$ cat src/rtl/cpu_run_ctrl.sv
// cpu_run_ctrl: run/step/breakpoint sequencer owning core reset and per-cycle execute enable.
// Breakpoint logic is built only when RUNCTRL_BREAKPOINT_EN is defined.
module cpu_run_ctrl #(
   parameter int PC_W        = 5,
   parameter int DEB_CYCLES  = 16,
   parameter int HOLD_CYCLES = 4,
   parameter int CNT_W       = 16
) (
   input  logic             clk,
   input  logic             reset,
   input  logic             run_sw,
   input  logic             step_btn,
   input  logic [PC_W-1:0]  bp_addr,
   input  logic             bp_en,
   input  logic [PC_W-1:0]  pc,
   output logic             cpu_rst,
   output logic             cpu_en,
   output logic [2:0]       state_o,
   output logic [CNT_W-1:0] instret
);
   typedef enum logic [2:0] {HOLD = 3'd0, HALT = 3'd1, RUN = 3'd2, STEP = 3'd3, BREAK = 3'd4} state_t;
   localparam int DW = $clog2(DEB_CYCLES);
   localparam int HW = $clog2(HOLD_CYCLES + 1);
   localparam logic [DW-1:0] DEB_MAX  = DW'(DEB_CYCLES - 1);
   localparam logic [HW-1:0] HOLD_MAX = HW'(HOLD_CYCLES - 1);

   state_t           state_q;
   logic             cpu_rst_q;
   logic [HW-1:0]    hold_q;
   logic [CNT_W-1:0] instret_q, instret_d;
   logic [1:0]       sync1_q, sync2_q, deb_q;
   logic [DW-1:0]    cnt_q [2];
   logic             step_prev_q;
   logic             run_lvl, step_pulse, bp_hit;

   // bit 0 = run switch, bit 1 = step button
   always_ff @(posedge clk) begin
      if (reset) begin
         sync1_q     <= '0;
         sync2_q     <= '0;
         deb_q       <= '0;
         step_prev_q <= 1'b0;
         cnt_q       <= '{default: '0};
      end else begin
         sync1_q     <= {step_btn, run_sw};
         sync2_q     <= sync1_q;
         step_prev_q <= deb_q[1];
         for (int i = 0; i < 2; i++) begin
            if (sync2_q[i] == deb_q[i]) cnt_q[i] <= '0;
            else if (cnt_q[i] == DEB_MAX) begin
               cnt_q[i] <= '0;
               deb_q[i] <= ~deb_q[i];
            end else cnt_q[i] <= cnt_q[i] + DW'(1);
         end
      end
   end

   assign run_lvl    = deb_q[0];
   assign step_pulse = deb_q[1] & ~step_prev_q;

`ifdef RUNCTRL_BREAKPOINT_EN
   logic skip_q;
   assign bp_hit = bp_en && (pc == bp_addr) && !skip_q;
   // skip lets the instruction sitting on the breakpoint execute once after a resume
   always_ff @(posedge clk) begin
      if (reset) skip_q <= 1'b0;
      else if (state_q == HALT && run_lvl) skip_q <= 1'b1;
      else if (state_q == RUN && cpu_en) skip_q <= 1'b0;
   end
`else
   logic unused_bp;
   assign unused_bp = ^{bp_en, bp_addr, pc};
   assign bp_hit    = 1'b0;
`endif

   assign cpu_en = (state_q == RUN) ? (run_lvl & ~bp_hit) : (state_q == STEP);

   always_comb instret_d = (cpu_en && !(&instret_q)) ? instret_q + CNT_W'(1) : instret_q;

   always_ff @(posedge clk) begin
      if (reset) begin
         state_q   <= HOLD;
         cpu_rst_q <= 1'b1;
         hold_q    <= '0;
         instret_q <= '0;
      end else begin
         instret_q <= instret_d;
         case (state_q)
            HOLD: begin
               if (hold_q == HOLD_MAX) begin
                  state_q   <= HALT;
                  cpu_rst_q <= 1'b0;
               end else hold_q <= hold_q + HW'(1);
            end
            HALT:    state_q <= run_lvl ? RUN : (step_pulse ? STEP : HALT);
            RUN:     state_q <= !run_lvl ? HALT : (bp_hit ? BREAK : RUN);
            STEP:    state_q <= HALT;
            BREAK:   state_q <= !run_lvl ? HALT : (step_pulse ? STEP : BREAK);
            default: begin
               state_q   <= HALT;
               cpu_rst_q <= 1'b0;
            end
         endcase
      end
   end

   assign cpu_rst = cpu_rst_q;
   assign state_o = state_q;
   assign instret = instret_q;
endmodule

$ cat config.mk
export PLATFORM = ihp-sg13g2
export DESIGN_NAME = cpu_run_ctrl
export DESIGN_NICKNAME = d
export VERILOG_FILES = /design/src/rtl/cpu_run_ctrl.sv
export SDC_FILE = /design/constraint.sdc
export NUM_CORES = 1
export LEC_CHECK = 0
export BUFFER_PORTS_ARGS = -buffer_cell sg13g2_buf_4
export CAP_MARGIN = 0
export CORE_MARGIN = 20
export CORE_UTILIZATION = 55
export DETAILED_ROUTE_END_ITERATION = 8
export HOLD_SLACK_MARGIN = 0.05
export PLACE_DENSITY = 0.8
export SLEW_MARGIN = 30
export SYNTH_ARGS = -nofsm -noshare
export SYNTH_HDL_FRONTEND = slang
export SYNTH_SLANG_ARGS = --single-unit
$ cat constraint.sdc
create_clock -name clk -period 1.3 [get_ports clk]
set_clock_uncertainty 0.05 [all_clocks]
set_input_delay 0 -clock clk [delete_from_list [all_inputs] [get_ports clk]]
set_output_delay 0 -clock clk [all_outputs]
set_load 0.05 [all_outputs]
After elaboration in Yosys (flattened, before gate mapping)
Index checks and enable logic that the tools add are counted.

cells by class
  reduce and logical (&&, ||, !) cells = 11
  shift-type cells = 0
  multiplexer cells = 10
  $lt $le $gt $ge = 0
  eq/ne operators = 10
  add/sub/neg operators = 4
  bitwise logic cells = 8
  divide/modulo/power cells = 0
  multipliers = 0

operators with widths
  kind                                            count
  adder 16 x 1 -> 16 bit (second input constant)  1
  AND reduction 16 bit                            1
  one-hot mux 3 bit (4 select lines)              1
  == test 3 x 2 -> 1 bit (second input constant)  3
  two-way mux 3 bit                               3
  adder 4 x 1 -> 4 bit (second input constant)    2
  == test 4 bit (second input constant)           2
  AND reduction 2 bit                             4
  NOT 1 bit                                       7
  two-way mux 2 bit                               3
  OR reduction 3 bit                              2
  OR reduction 4 bit                              1
  adder 3 x 1 -> 3 bit (second input constant)    1
  == test 3 x 1 -> 1 bit (second input constant)  1
  == test 3 bit (second input constant)           1
  zero test 3 bit                                 1
  == test 1 bit                                   2
  two-way mux 1 bit                               2
  != test 2 bit (second input constant)           1
  one-hot mux 1 bit (2 select lines)              1
  AND 1 bit                                       1
  logical AND 1 bit                               1
  zero test 1 bit                                 1

storage, ports and cells
  memories = 0
  flip-flop bits (word level) = 38
  logic and storage cells = 54
  bits in latches = 0
  bits in writable memories = 0
  memory bits (read-only) = 0

Longest topological paths before layout
Gate-level depths: netlist of run 1.

  depth after elaboration = 5
  mapped depth = 5
  mapped depth without buffers = 5

Least setup slack after synthesis of run 1
Ideal clock, no wire load.

  path type = register to register
  start = register state_q[1] (netlist: state_o[1])
  end = register instret_q[10] (netlist: instret[10])
  period minus slack after synthesis = 1331 ps
  data arrival time = 1159 ps
  cell stages (with the launch flop) = 6
  buffers on the path = 1
  setup time = 122 ps
  setup slack = -31 ps
  cell sequence = dfrbpq_1 > nor2b_2 > nand4_1 > buf_4 > nor4_2 > mux2_1

on the way
  word-level cells in the longest chain between the ends = 3
  elaborated cells on any way between the ends = 4

RTL lines
  what                    line  text
  start, declared         27    state_t state_q;
  start signal, assigned  95    HALT: state_q <= run_lvl ? RUN : (step_pulse ? STEP : HALT);
  start signal, assigned  96    RUN: state_q <= !run_lvl ? HALT : (bp_hit ? BREAK : RUN);
  start signal, assigned  98    BREAK: state_q <= !run_lvl ? HALT : (step_pulse ? STEP : BREAK);
  == test 3 x 2 -> 1 bit  76    assign cpu_en = (state_q == RUN) ? (run_lvl & ~bp_hit) : (state_q == STEP);
  two-way mux 1 bit (*)   76
  logical AND 1 bit (*)   78    always_comb instret_d = (cpu_en && !(&instret_q)) ? instret_q + CNT_W'(1) : instret_q;
  end signal, assigned    87    instret_q <= instret_d;
  end, declared           30    logic [CNT_W-1:0] instret_q, instret_d;

Every way passes the cells marked *; elsewhere a longest branch is shown, timed or not.
A chain may end at the register's enable or synchronous reset.

Worst setup path after layout of run 1
  start = register instret_q[3] (netlist: instret[3])
  end = register instret_q[11] (netlist: instret[11])

on the way
  word-level cells in the longest chain between the ends = 3
  elaborated cells on any way between the ends = 4

RTL lines
  what
  parallel branches: the longest is 3 deep, another holds adder 16 x 1 -> 16 bit

Several ways; the timed one is not identified.

==> impl_results.md, run 1 <==
* Status: finished clean
* Area fraction in and, or, nand and nor cells after synthesis at 29.21%
* Routed vias at 1,563
* Peak supply drop at 3082 uV
* PD cells at 514.6 nW/um^2
* P_int at 0.001934 W
* Port bufs at 24
* Fill count at 294
* Crit-path max FO at 8
* Clk buf depth at 2
* Post-Syn Area at 3478 um^2
* WL/cell at 19.83 um
* HPWL after DPL at 4246 um
* Final hold violation count at 0
* Sequential power share at 70.3%
* Tapcells at 0
* Pleak at 118.7 nW
* Worst setup path endpoint: instret[11]$_SDFFE_PP0P_
* Mean Syn Cell Area at 17.22 um^2
* Worst setup path startpoint: instret[3]$_SDFFE_PP0P_
* Slew @ Worst Pin at 0.1800 ns
* Starting Density at 58.09%
* Main combinational cell family by area after synthesis: simple AND/OR/NAND/NOR gates
* Max Clk Rate at 835.1 MHz
* Largest net degree at the start of global routing at 9
* First DRT Iteration DRCs at 90
* GR Overflow Total at 0
* H-tree depth at 3
* XOR/XNOR share of the synthesized area at 3.339%
* DRC viols at 0
* Synth warn at 1
* Die span in y at 119.5 um
* Setup-failing EPs final at 0
* CTS Sinks at 38
* WP data required at 1.36 ns
* Vias/cell at 5.316
* Switching share of total power at 15.20%
* RSZ-0062 raised after global routing: false
* R2R Setup Slk at 0.10 ns
* Clock network power share at 25.7%
* Post-Route WL at 5830 um
* Inserted Diodes at 0
* Nets at 304
* #FFs+latches synth at 38
* Clock Tree Root: buf_4
* Post-Place Cell Area at 4159 um^2
* Seq/Total Area, Yosys at 53.52%
* Core Area at 5988 um^2
* Area Overhead vs Synth at 27.39%
* Max_cap viols at 0
* Cell Count, Final, Fillers Out at 294
* Pwr Total at 0.002280 W
* Ports at 36
* Multiplexer share of the synthesized area at 3.130%
* Crit. End Element: register
* Main synth FF type: dfrbpq_1
* Synth Instances at 202
* Hold Slack at 0.2128 ns
* DP Cell Count at 273
* Hold Path Origin: sync1_q[0]$_SDFF_PP0_
* CTS tree: built
* Post-synthesis compound-gate area fraction at 6.573%
* Clock Latency Late Sink at 0.22 ns
* Reg2reg end: instret[11]$_SDFFE_PP0P_
* First-pass GRT wire length at 9511 um
* CP arrival at 1.26 ns
* Pins over their fanout limit at 0
* Max Slew Vio Count at 0
* Clk slew on worst S/H paths at 0.05 ns
* Die width at 119.5 um
* GP Congestion at 0.4942
* Gate power share at 4.0%
* Launch point of the worst reg-to-reg path: instret[3]$_SDFFE_PP0P_
* Cell variety after synth at 32
* Slew HR at 92.82%
* Share of cells above drive strength 1 at 14.63%
* Total GRT Usage at 6.089%
* Clock buffer count from CTS at 9
* DIE AREA at 14,290 um^2
* Finished Cell Area at 4431 um^2
* Sum Neg Setup Slack at 0 ns
* Worst R2R Path Depth at 5
* Hold/Removal Path Class: register to register
* Vias in the first global route at 1,576
* Psw at 0.0003466 W
* Initial antenna violation count at 0
* Rows at 20
* Final min period at 1.197 ns
* Post-route clock period utilization at 92.12%
* CP Launch Type: register
* CP Class: register to register
* Final ANT Viol Nets at 0
* Initial DRT Pass Iterations at 4
## sequential cells by signal, summed over array words and instances (netlist names), 2 cells and up
register / count
cnt_q: 8
sync2_q: 2
instret: 16
deb_q: 2
hold_q: 3
state_o: 3
sync1_q: 2
## kinds of logic (layout without fill, tap and decap cells)
kind of cell,Yosys count,count (layout)
simple gates,107,107
buf+inv,20,75
mux,6,6
xor+xnor,8,8
compound gates,22,22
other cells,1,38
flops,38,38
## per-stage QoR
step,setup slack [ns],util (%)
2_1_floorplan,0.00003586,-
3_3_place_gp,0.07467,69.45
3_5_place_dp,0.06957,69.45
4_1_cts,0.04872,73.52
5_1_grt,0.003319,74.00
6_report,0.1025,74.00
## what timing repair did
item                                    4_1_cts  5_1_grt
setup buffers                                 0        1
resized for setup                             0        1
hold endpoints to repair                      5        0
hold buffers                                  4        0
endpoints found under the setup margin        0        6
## worst max-delay path, cell delays in order, from the launching register on
cell      delay, ns
dfrbpq_1       0.19
and4_1         0.19
nand4_1        0.16
buf_4          0.14
nor4_2         0.17
mux2_1         0.19
## worst min-delay path by stage
stage / endpoint / slack [ns] / cells past startpoint
after floorplan: sync1_q[0]$_SDFF_PP0_ / 0.04 / 1
after global placement: sync1_q[1]$_SDFF_PP0_ / 0.10 / 2
after detailed placement: sync1_q[1]$_SDFF_PP0_ / 0.11 / 2
after CTS: sync2_q[0]$_SDFF_PP0_ / 0.22 / 1
after global routing: sync2_q[0]$_SDFF_PP0_ / 0.23 / 1
final: sync2_q[0]$_SDFF_PP0_ / 0.21 / 1
## layer usage
metal,share of wire [%],global-route usage (%),wire (um),vias to the layer above
Metal3,40,8.376,2325,34
Metal5,0,0,0,-
Metal1,-,-,-,863
Metal2,57,17.16,3348,666
Metal4,2.7,0,156,0
## power by group through the flow
stage	Sequential, W	Combinational, W	Clock, W
6_report	0.00160	0.0000901	0.000586
5_1_grt	0.00160	0.000101	0.000656
3_3_place_gp	0.00162	0.0000785	0
4_1_cts	0.00160	0.0000877	0.000605
2_1_floorplan	0.00163	0.0000490	0
3_5_place_dp	0.00162	0.0000801	0
## Yosys cell counts, types with 2 or more instances
| master | instances | area share [%] |
|---|---|---|
| mux2_1 | 6 | 3.1 |
| nand3b_1 | 2 | 0.73 |
| nand2_1 | 13 | 2.7 |
| nor2_1 | 19 | 4.0 |
| o21ai_1 | 6 | 1.6 |
| a221oi_1 | 4 | 1.7 |
| nor3_1 | 12 | 3.1 |
| and4_1 | 3 | 1.3 |
| buf_4 | 2 | 0.83 |
| nand4_1 | 9 | 2.8 |
| and2_1 | 8 | 2.1 |
| nor4_2 | 2 | 1.3 |
| buf_1 | 5 | 1.0 |
| nand3_1 | 9 | 2.3 |
| and3_1 | 4 | 1.5 |
| xnor2_1 | 2 | 0.83 |
| a21oi_1 | 10 | 2.6 |
| dfrbpq_1 | 38 | 54 |
| inv_1 | 12 | 1.9 |
| a21o_1 | 2 | 0.73 |
| or2_1 | 2 | 0.52 |
| xor2_1 | 6 | 2.5 |
| nor2b_1 | 17 | 4.4 |
## cell type report
type | count | area (um^2) | share of cell area, %
tie cells | 38 | 275.8 | 6.224
clock inverters | 2 | 10.89 | 0.2457
multi-input cells | 143 | 1470 | 33.17
clock buffers | 14 | 166.9 | 3.767
flip-flops and latches | 38 | 1867 | 42.14
inverters | 12 | 65.32 | 1.474
repair buffers | 47 | 575.2 | 12.98
## cells in the final DEF, fill, tap and decap left out
master / synthesis / layout
mux2_1: 6 / 6
a21oi_1: 10 / 10
nor2b_1: 17 / 17
dfrbpq_1: 38 / 35
buf_4: 2 / 34
and4_1: 3 / 3
nor3_1: 12 / 12
nor3_2: 1 / 1
xor2_1: 6 / 6
or4_1: 1 / 1
inv_1: 12 / 14
a221oi_1: 4 / 4
o21ai_1: 6 / 6
dfrbpq_2: 0 / 3
or2_2: 1 / 1
and2_1: 8 / 8
nor4_2: 2 / 2
dlygate4sd3_1: 0 / 4
xnor2_1: 2 / 2
or2_1: 2 / 2
nor4_1: 1 / 1
nand3b_1: 2 / 2
buf_8: 0 / 1
and3_1: 4 / 4
nand2_1: 13 / 13
buf_1: 5 / 22
or3_1: 1 / 1
nand3_1: 9 / 9
nor2_1: 19 / 19
a21o_1: 2 / 2
nor2b_2: 1 / 1
nand2b_1: 1 / 1
nand4_1: 9 / 9
tiehi: 1 / 38
No activity file was read; power rests on OpenSTA's default activity.
==> inputs of run 2 (changes only) <==
--- a/config.mk
+++ b/config.mk
@@ -8,10 +8,10 @@
 export BUFFER_PORTS_ARGS = -buffer_cell sg13g2_buf_4
 export CAP_MARGIN = 0
 export CORE_MARGIN = 20
-export CORE_UTILIZATION = 55
+export CORE_UTILIZATION = 40
 export DETAILED_ROUTE_END_ITERATION = 8
+export GPL_TIMING_DRIVEN = 0
 export HOLD_SLACK_MARGIN = 0.05
-export PLACE_DENSITY = 0.8
 export SLEW_MARGIN = 30
 export SYNTH_ARGS = -nofsm -noshare
 export SYNTH_HDL_FRONTEND = slang
==> constraint.sdc (replaced) <==
create_clock -name clk -period 1.11 [get_ports clk]
set_clock_uncertainty 0.05 [all_clocks]
set_input_delay 0 -clock clk [delete_from_list [all_inputs] [get_ports clk]]
set_output_delay 0 -clock clk [all_outputs]
set_load 0.05 [all_outputs]
==> run 2 against run 1 <==
Effect of this change:
- the run now ends with negative setup slack unresolved
- register-to-register slack got worse by 0.18 ns
- non-clock buffer count rose by 9
- clock power rose by 15%
- die area rose by 24%
- clock-buffer cell count did not move
- largest cell class unchanged
==> impl_results.md, run 2 (synthesized netlist as in run 1, its figures left out) <==
* Status: complete, but fails checks
* Failing checks: negative setup slack
* Rows at 23 (+15%)
* Max_cap viols at 0 (unchanged)
* Metal3 Use GR at 7.889% (-0.49 points)
* PD cells at 578.5 nW/um^2 (+12%)
* Initial DRT Pass Iterations at 4 (unchanged)
* Inserted Diodes at 0 (unchanged)
* Pleak at 237.8 nW (+100%)
* CP Launch Type: register
* HPWL after DPL at 4273 um (+0.63%)
* Ports at 36 (unchanged)
* Die width at 133.3 um (+11%)
* Fin worst setup slack at -0.07845 ns (-0.1810 ns)
* Crit path largest cell delay at 0.19 ns (about the same)
* Clk slew on worst S/H paths at 0.05 ns (about the same)
* Most frequent cells in the layout: 38 x tiehi, 36 x buf_4, 25 x buf_1
* Fill count at 451 (+53%)
* Total GRT Usage at 4.755% (-1.3 points)
* WP data required at 1.17 ns (-0.19 ns)
* Crit. End Element: register
* Die span in y at 133.3 um (+11%)
* DP Cell Count at 267 (-2.2%)
* CTS Sinks at 38 (unchanged)
* Tapcells at 0 (unchanged)
* Crit-path max FO at 5 (-3)
* Nets at 313 (+3.0%)
* Post-Place Cell Area at 4146 um^2 (-0.31%)
* Metal4 Use GR at 0% (unchanged)
* Critical path's slowest cell: dfrbpq_2
* Clock Tree Root: buf_4
* Final min period at 1.188 ns (-0.009045 ns)
* GR Overflow Total at 0 (unchanged)
* Initial antenna violation count at 0 (unchanged)
* First DRT Iteration DRCs at 76 (-16%)
* Worst R2R Path Depth at 6 (+1)
* GP Congestion at 0.4915 (-0.55%)
* Hold/Removal Path Class: input port to register
* Largest net degree at the start of global routing at 9 (unchanged)
* Post-Route WL at 6013 um (+3.1%)
* Starting Density at 43.19% (-15 points)
* Hold Path Origin: reset
* RSZ-0062 raised after global routing: true
* Vias in the first global route at 1,544 (-2.0%)
* Final hold violation count at 0 (unchanged)
* Core Area at 8054 um^2 (+35%)
* R2R Setup Slk at -0.08 ns (-0.18 ns)
* WL/cell at 19.84 um (about the same)
* CP bufs+invs at 2 (+1)
* Max Slew Vio Count at 0 (unchanged)
* Worst hold path depth at 4 (+3)
* CP arrival at 1.25 ns (about the same)
* CTS tree: built
* H-tree depth at 3 (unchanged)
* Grt peak-use layer: Metal2
* Worst-path cell chain: and4_1 > nand4_1 > buf_4 > buf_8 > nor4_2 > mux2_1
* Clock Latency Late Sink at 0.23 ns (about the same)
* Vias/cell at 5.188 (-2.4%)
* Setup-failing EPs final at 8 (+8)
* Finished Cell Area at 4609 um^2 (+4.0%)
* Final ANT Viol Nets at 0 (unchanged)
* Max reg flops at 16 (unchanged)
* Launch point of the worst reg-to-reg path: instret[1]$_SDFFE_PP0P_
* Pins over their fanout limit at 0 (unchanged)
* CP Class: register to register
* Max Clk Rate at 841.4 MHz (+0.76%)
* Hold Slack at 0.1428 ns (-0.06998 ns)
* Reg2reg end: instret[10]$_SDFFE_PP0P_
* DIE AREA at 17,760 um^2 (+24%)
* Share of cells above drive strength 1 at 22.77% (+8.1 points)
* Cell Count, Final, Fillers Out at 303 (+3.1%)
* DRC viols at 0 (unchanged)
* First-pass GRT wire length at 9324 um (-2.0%)
* Sum Neg Setup Slack at -0.3305 ns (-0.3305 ns)
* Peak supply drop at 14,540 uV (+370%)
* CP delay by family, top: simple AND/OR/NAND/NOR gates
* Port bufs at 23 (-4.2%)
* Slew @ Worst Pin at 0.1966 ns (+0.01658 ns)
* WHS Endpoint: instret[11]$_SDFFE_PP0P_
* Slew HR at 92.16% (-0.66 points)
* Routed vias at 1,572 (+0.58%)
* Area Overhead vs Synth at 32.50%
* Clk buf depth at 2 (unchanged)
* Post-route clock period utilization at 107.1% (+15 points)
* Commonest non-fill, non-tap cell in the layout: tiehi
* Clock buffer count from CTS at 9 (unchanged)
* GR Layer Usage Metal2 at 11.57% (-5.6 points)
-- run 2: changes by cell type in the layout (fill, tap and decap cells not counted), moves of 2 or more --
cell      previous run  this run
nor3_1              12         9
buf_2                0         2
dfrbpq_2             3        17
buf_1               22        25
buf_4               34        36
nor3_2               1         4
buf_8                1         4
dfrbpq_1            35        21
-- run 2: routing by layer --
layer   part of all wire (%)  routed length (um)
Metal2                    54                3273
Metal3                    43                2610
Metal4                   1.8                 109
Metal5                  0.33                  20
-- run 2: what timing repair did --
action                                 4_1_cts  5_1_grt
endpoints found under the hold margin        4        0
setup endpoints to repair                   12       18
setup buffers                               12        5
pin swaps                                    6        8
hold buffers                                 3        0
resized for setup                            7       10
-- run 2: worst min-delay path, stage by stage --
cell and delay (ns):
buf_1 0.06, buf_1 0.16, nor2b_1 0.06, mux2_1 0.10
-- run 2: worst max path at each step --
stage | start | end | slack (ns) | cells past startpoint
after floorplan | instret[1]$_SDFFE_PP0P_ | instret[10]$_SDFFE_PP0P_ | -0.11 | 5
after global placement | state_o[1]$_SDFFE_PP0P_ | instret[10]$_SDFFE_PP0P_ | -0.11 | 5
after detailed placement | state_o[1]$_SDFFE_PP0P_ | instret[10]$_SDFFE_PP0P_ | -0.25 | 6
after CTS | instret[3]$_SDFFE_PP0P_ | instret[10]$_SDFFE_PP0P_ | -0.07 | 6
after global routing | instret[1]$_SDFFE_PP0P_ | instret[10]$_SDFFE_PP0P_ | -0.13 | 6
final | instret[1]$_SDFFE_PP0P_ | instret[10]$_SDFFE_PP0P_ | -0.08 | 6
-- run 2: report_power, final --
part	internal [W]	total, W	switching (W)
Sequential	0.00187	0.00188	0.0000104
Combinational	0.0000430	0.000107	0.0000641
Clock	0.000353	0.000675	0.000322
Total	0.00227	0.00267	0.000397
-- run 2: per-stage QoR --
stage | utilization (%) | power, W | setup slack, ns
2_1_floorplan | - | 0.001970 | -0.1061
3_3_place_gp | 51.03 | 0.001994 | -0.1056
3_5_place_dp | 51.48 | 0.001999 | -0.2473
4_1_cts | 56.00 | 0.002689 | -0.07425
5_1_grt | 57.22 | 0.002756 | -0.1333
6_report | 57.22 | 0.002666 | -0.07845
-- run 2: area by class of cell --
cell class	instances	area [um^2]	share of cell area [%]
sequential	38	1892	41.06
multi-input combinational	143	1497	32.48
timing repair buffer	48	602.4	13.07
tie	38	275.8	5.984
clock buffer	14	166.9	3.622
buffer	8	96.16	2.087
inverter	12	67.13	1.457
clock inverter	2	10.89	0.2362
==> inputs of run 3 (changes only) <==
==> constraint.sdc (replaced) <==
create_clock -name clk -period 1.11 [get_ports clk]
set_clock_uncertainty 0.05 [all_clocks]
set_input_delay 0.111 -clock clk [delete_from_list [all_inputs] [get_ports clk]]
set_output_delay 0.111 -clock clk [all_outputs]
set_load 0.05 [all_outputs]
==> run 3 against run 2 <==
Effect of this change:
- the flow still finishes with violations (negative setup slack)
- power about the same
- cell count increased by 1.7%
- first-iteration DRC count decreased by 5.3%
- core utilization increased by 0.68 points
- die area unchanged
- final area increased by 1.2%
- combinational power about the same
- register-to-register slack about the same
- maximum frequency decreased by 0.28%
- clock-buffer cell count unchanged
- largest power group unchanged
==> impl_results.md, run 3 (synthesized netlist as in run 1, its figures left out) <==
* Grt peak-use layer: Metal2
* Area Overhead vs Synth at 34.06%
* Total GRT Usage at 4.755% (unchanged)
* Clk slew on worst S/H paths at 0.04 ns (about the same)
* Rows at 23 (unchanged)
* Final hold violation count at 0 (unchanged)
* GP Congestion at 0.4915 (unchanged)
* R2R Setup Slk at -0.08 ns (about the same)
* Clock Latency Late Sink at 0.23 ns (about the same)
* Hold/Removal Path Class: input port to register
* Final min period at 1.192 ns (+0.003317 ns)
* Finished Core Util at 57.90% (+0.68 points)
* Crit. End Element: register
* Largest net degree at the start of global routing at 9 (unchanged)
* Peak supply drop at 14,560 uV (about the same)
* Max Clk Rate at 839.1 MHz (-0.28%)
* Die width at 133.3 um (unchanged)
* Tapcells at 0 (unchanged)
* Ports at 36 (unchanged)
* Initial DRT Pass Iterations at 4 (unchanged)
* First DRT Iteration DRCs at 72 (-5.3%)
* Metal3 Use GR at 7.889% (unchanged)
* WP data required at 1.17 ns (about the same)
* Wire length on Metal2 at 3240 um (-1.0%)
* GR Overflow Total at 0 (unchanged)
* CP bufs+invs at 2 (unchanged)
* DIE AREA at 17,760 um^2 (unchanged)
* RSZ-0062 raised after global routing: true
* Post-Route WL at 6125 um (+1.9%)
* Pleak at 235.6 nW (-0.94%)
* Share of cells above drive strength 1 at 22.73% (-0.045 points)
* DP Cell Count at 267 (unchanged)
* Max reg flops at 16 (unchanged)
* Final ANT Viol Nets at 0 (unchanged)
* Post-route clock period utilization at 107.4% (+0.30 points)
* Clock buffer count from CTS at 9 (unchanged)
* Vias/cell at 5.266 (+1.5%)
* CTS Sinks at 38 (unchanged)
* Reg2reg end: instret[10]$_SDFFE_PP0P_
* Levels on crit path at 6 (unchanged)
* WL/cell at 19.89 um (+0.21%)
* Core Area at 8054 um^2 (unchanged)
* Pwr Total at 0.002668 W (about the same)
* Most frequent cells in the layout: 38 x tiehi, 35 x buf_4, 31 x buf_1
* Critical path's slowest cell: dfrbpq_2
* Nets at 318 (+1.6%)
* Wire length on Metal4 at 192 um (+76%)
* HPWL after DPL at 4273 um (unchanged)
* Commonest non-fill, non-tap cell in the layout: tiehi
* Routed wl Metal3 at 2692 um (+3.1%)
* Cell Count, Final, Fillers Out at 308 (+1.7%)
* CP Class: register to register
* Status: complete, but fails checks
* Starting Density at 43.19% (unchanged)
* PD cells at 572.2 nW/um^2 (-1.1%)
* CP delay by family, top: simple AND/OR/NAND/NOR gates
* Slew @ Worst Pin at 0.1997 ns (+0.003089 ns)
* Failing checks: negative setup slack
* Pins over their fanout limit at 0 (unchanged)
* Clock Tree Root: buf_4
* Clk buf depth at 2 (unchanged)
* H-tree depth at 3 (unchanged)
* Worst setup path endpoint: instret[10]$_SDFFE_PP0P_
* DRC viols at 0 (unchanged)
* Slew HR at 92.04% (-0.12 points)
* Port bufs at 23 (unchanged)
* Launch point of the worst reg-to-reg path: instret[1]$_SDFFE_PP0P_
* Inserted Diodes at 0 (unchanged)
* Worst R2R Path Depth at 6 (unchanged)
* Vias in the first global route at 1,543 (-0.065%)
* Max_cap viols at 0 (unchanged)
* GR Layer Usage Metal2 at 11.57% (unchanged)
* CP Launch Type: register
* CTS tree: built
* Crit path largest cell delay at 0.19 ns (about the same)
* Worst setup path startpoint: instret[1]$_SDFFE_PP0P_
* Initial antenna violation count at 0 (unchanged)
* Setup-failing EPs final at 8 (unchanged)
* Fin worst setup slack at -0.08177 ns (-0.003317 ns)
* Crit-path max FO at 5 (unchanged)
* CP arrival at 1.25 ns (about the same)
* Max Slew Vio Count at 0 (unchanged)
* First-pass GRT wire length at 9316 um (about the same)
* Metal4 Use GR at 0% (unchanged)
* Routed vias at 1,622 (+3.2%)
* Worst-path cell chain: and4_1 > nand4_1 > buf_4 > buf_8 > nor4_2 > mux2_1
* Die span in y at 133.3 um (unchanged)
[run 3: cell types whose count changed in the layout (fill, tap and decap cells not counted)]
cell           before  now
buf_1              25   31
buf_8               4    6
dlygate4sd3_1       3    2
nand2_2             0    1
buf_4              36   35
buf_2               2    1
nand2_1            13   12
[run 3: worst min-delay path, stage by stage]
cell    delay, ns
buf_1        0.08
nor2_1       0.04
mux2_1       0.11
[run 3: timing repair]
item,4_1_cts,5_1_grt
hold buffers,2,0
hold endpoints to repair,2,0
setup endpoints to repair,13,19
pin swaps,6,8
gates resized for setup,9,11
setup buffers,12,11
[run 3: worst min-delay path by stage]
stage | from | to | slack (ns) | cells past startpoint
floorplan | run_sw | sync1_q[0]$_SDFF_PP0_ | 0.15 | 1
detailed placement | sync1_q[1]$_SDFF_PP0_ | sync2_q[1]$_SDFF_PP0_ | 0.20 | 1
CTS | reset | instret[6]$_SDFFE_PP0P_ | 0.1 | 3
finish | reset | instret[6]$_SDFFE_PP0P_ | 0.10 | 3
global route | reset | instret[6]$_SDFFE_PP0P_ | 0.11 | 3
global placement | sync1_q[1]$_SDFF_PP0_ | sync2_q[1]$_SDFF_PP0_ | 0.20 | 1
[run 3: layout make-up]
cell class,count,area (um^2)
fillers,449,3391
flip-flops and latches,38,1892
multi-input cells,143,1501
repair buffers,53,653.2
tie cells,38,275.8
clock buffers,14,166.9
plain buffers,8,96.16
inverters,12,67.13
clock inverters,2,10.89
[run 3: layer usage]
| layer | share of wire (%) | vias up |
|---|---|---|
| Metal5 | 0 | - |
| Metal4 | 3.1 | 0 |
| Metal3 | 44 | 36 |
| Metal2 | 53 | 691 |
| Metal1 | - | 895 |
[run 3: stage by stage]
step / worst slack, ns / hold WS [ns] / area (um^2) / setup TNS, ns
after floorplan: -0.1061 / 0.1511 / 3776 / -0.3924
after global placement: -0.1056 / 0.1985 / 4110 / -0.4724
after detailed placement: -0.2473 / 0.2020 / 4146 / -1.292
after CTS: -0.07425 / 0.09847 / 4500 / -0.2680
after global routing: -0.1333 / 0.1121 / 4663 / -0.7866
final: -0.08177 / 0.1027 / 4663 / -0.3587
[run 3: where the power goes]
group	internal, W	total (W)	switching, W
combinational	0.0000411	0.000105	0.0000642
sequential	0.00187	0.00188	0.0000102
clock	0.000353	0.000680	0.000327
total	0.00227	0.00267	0.000401
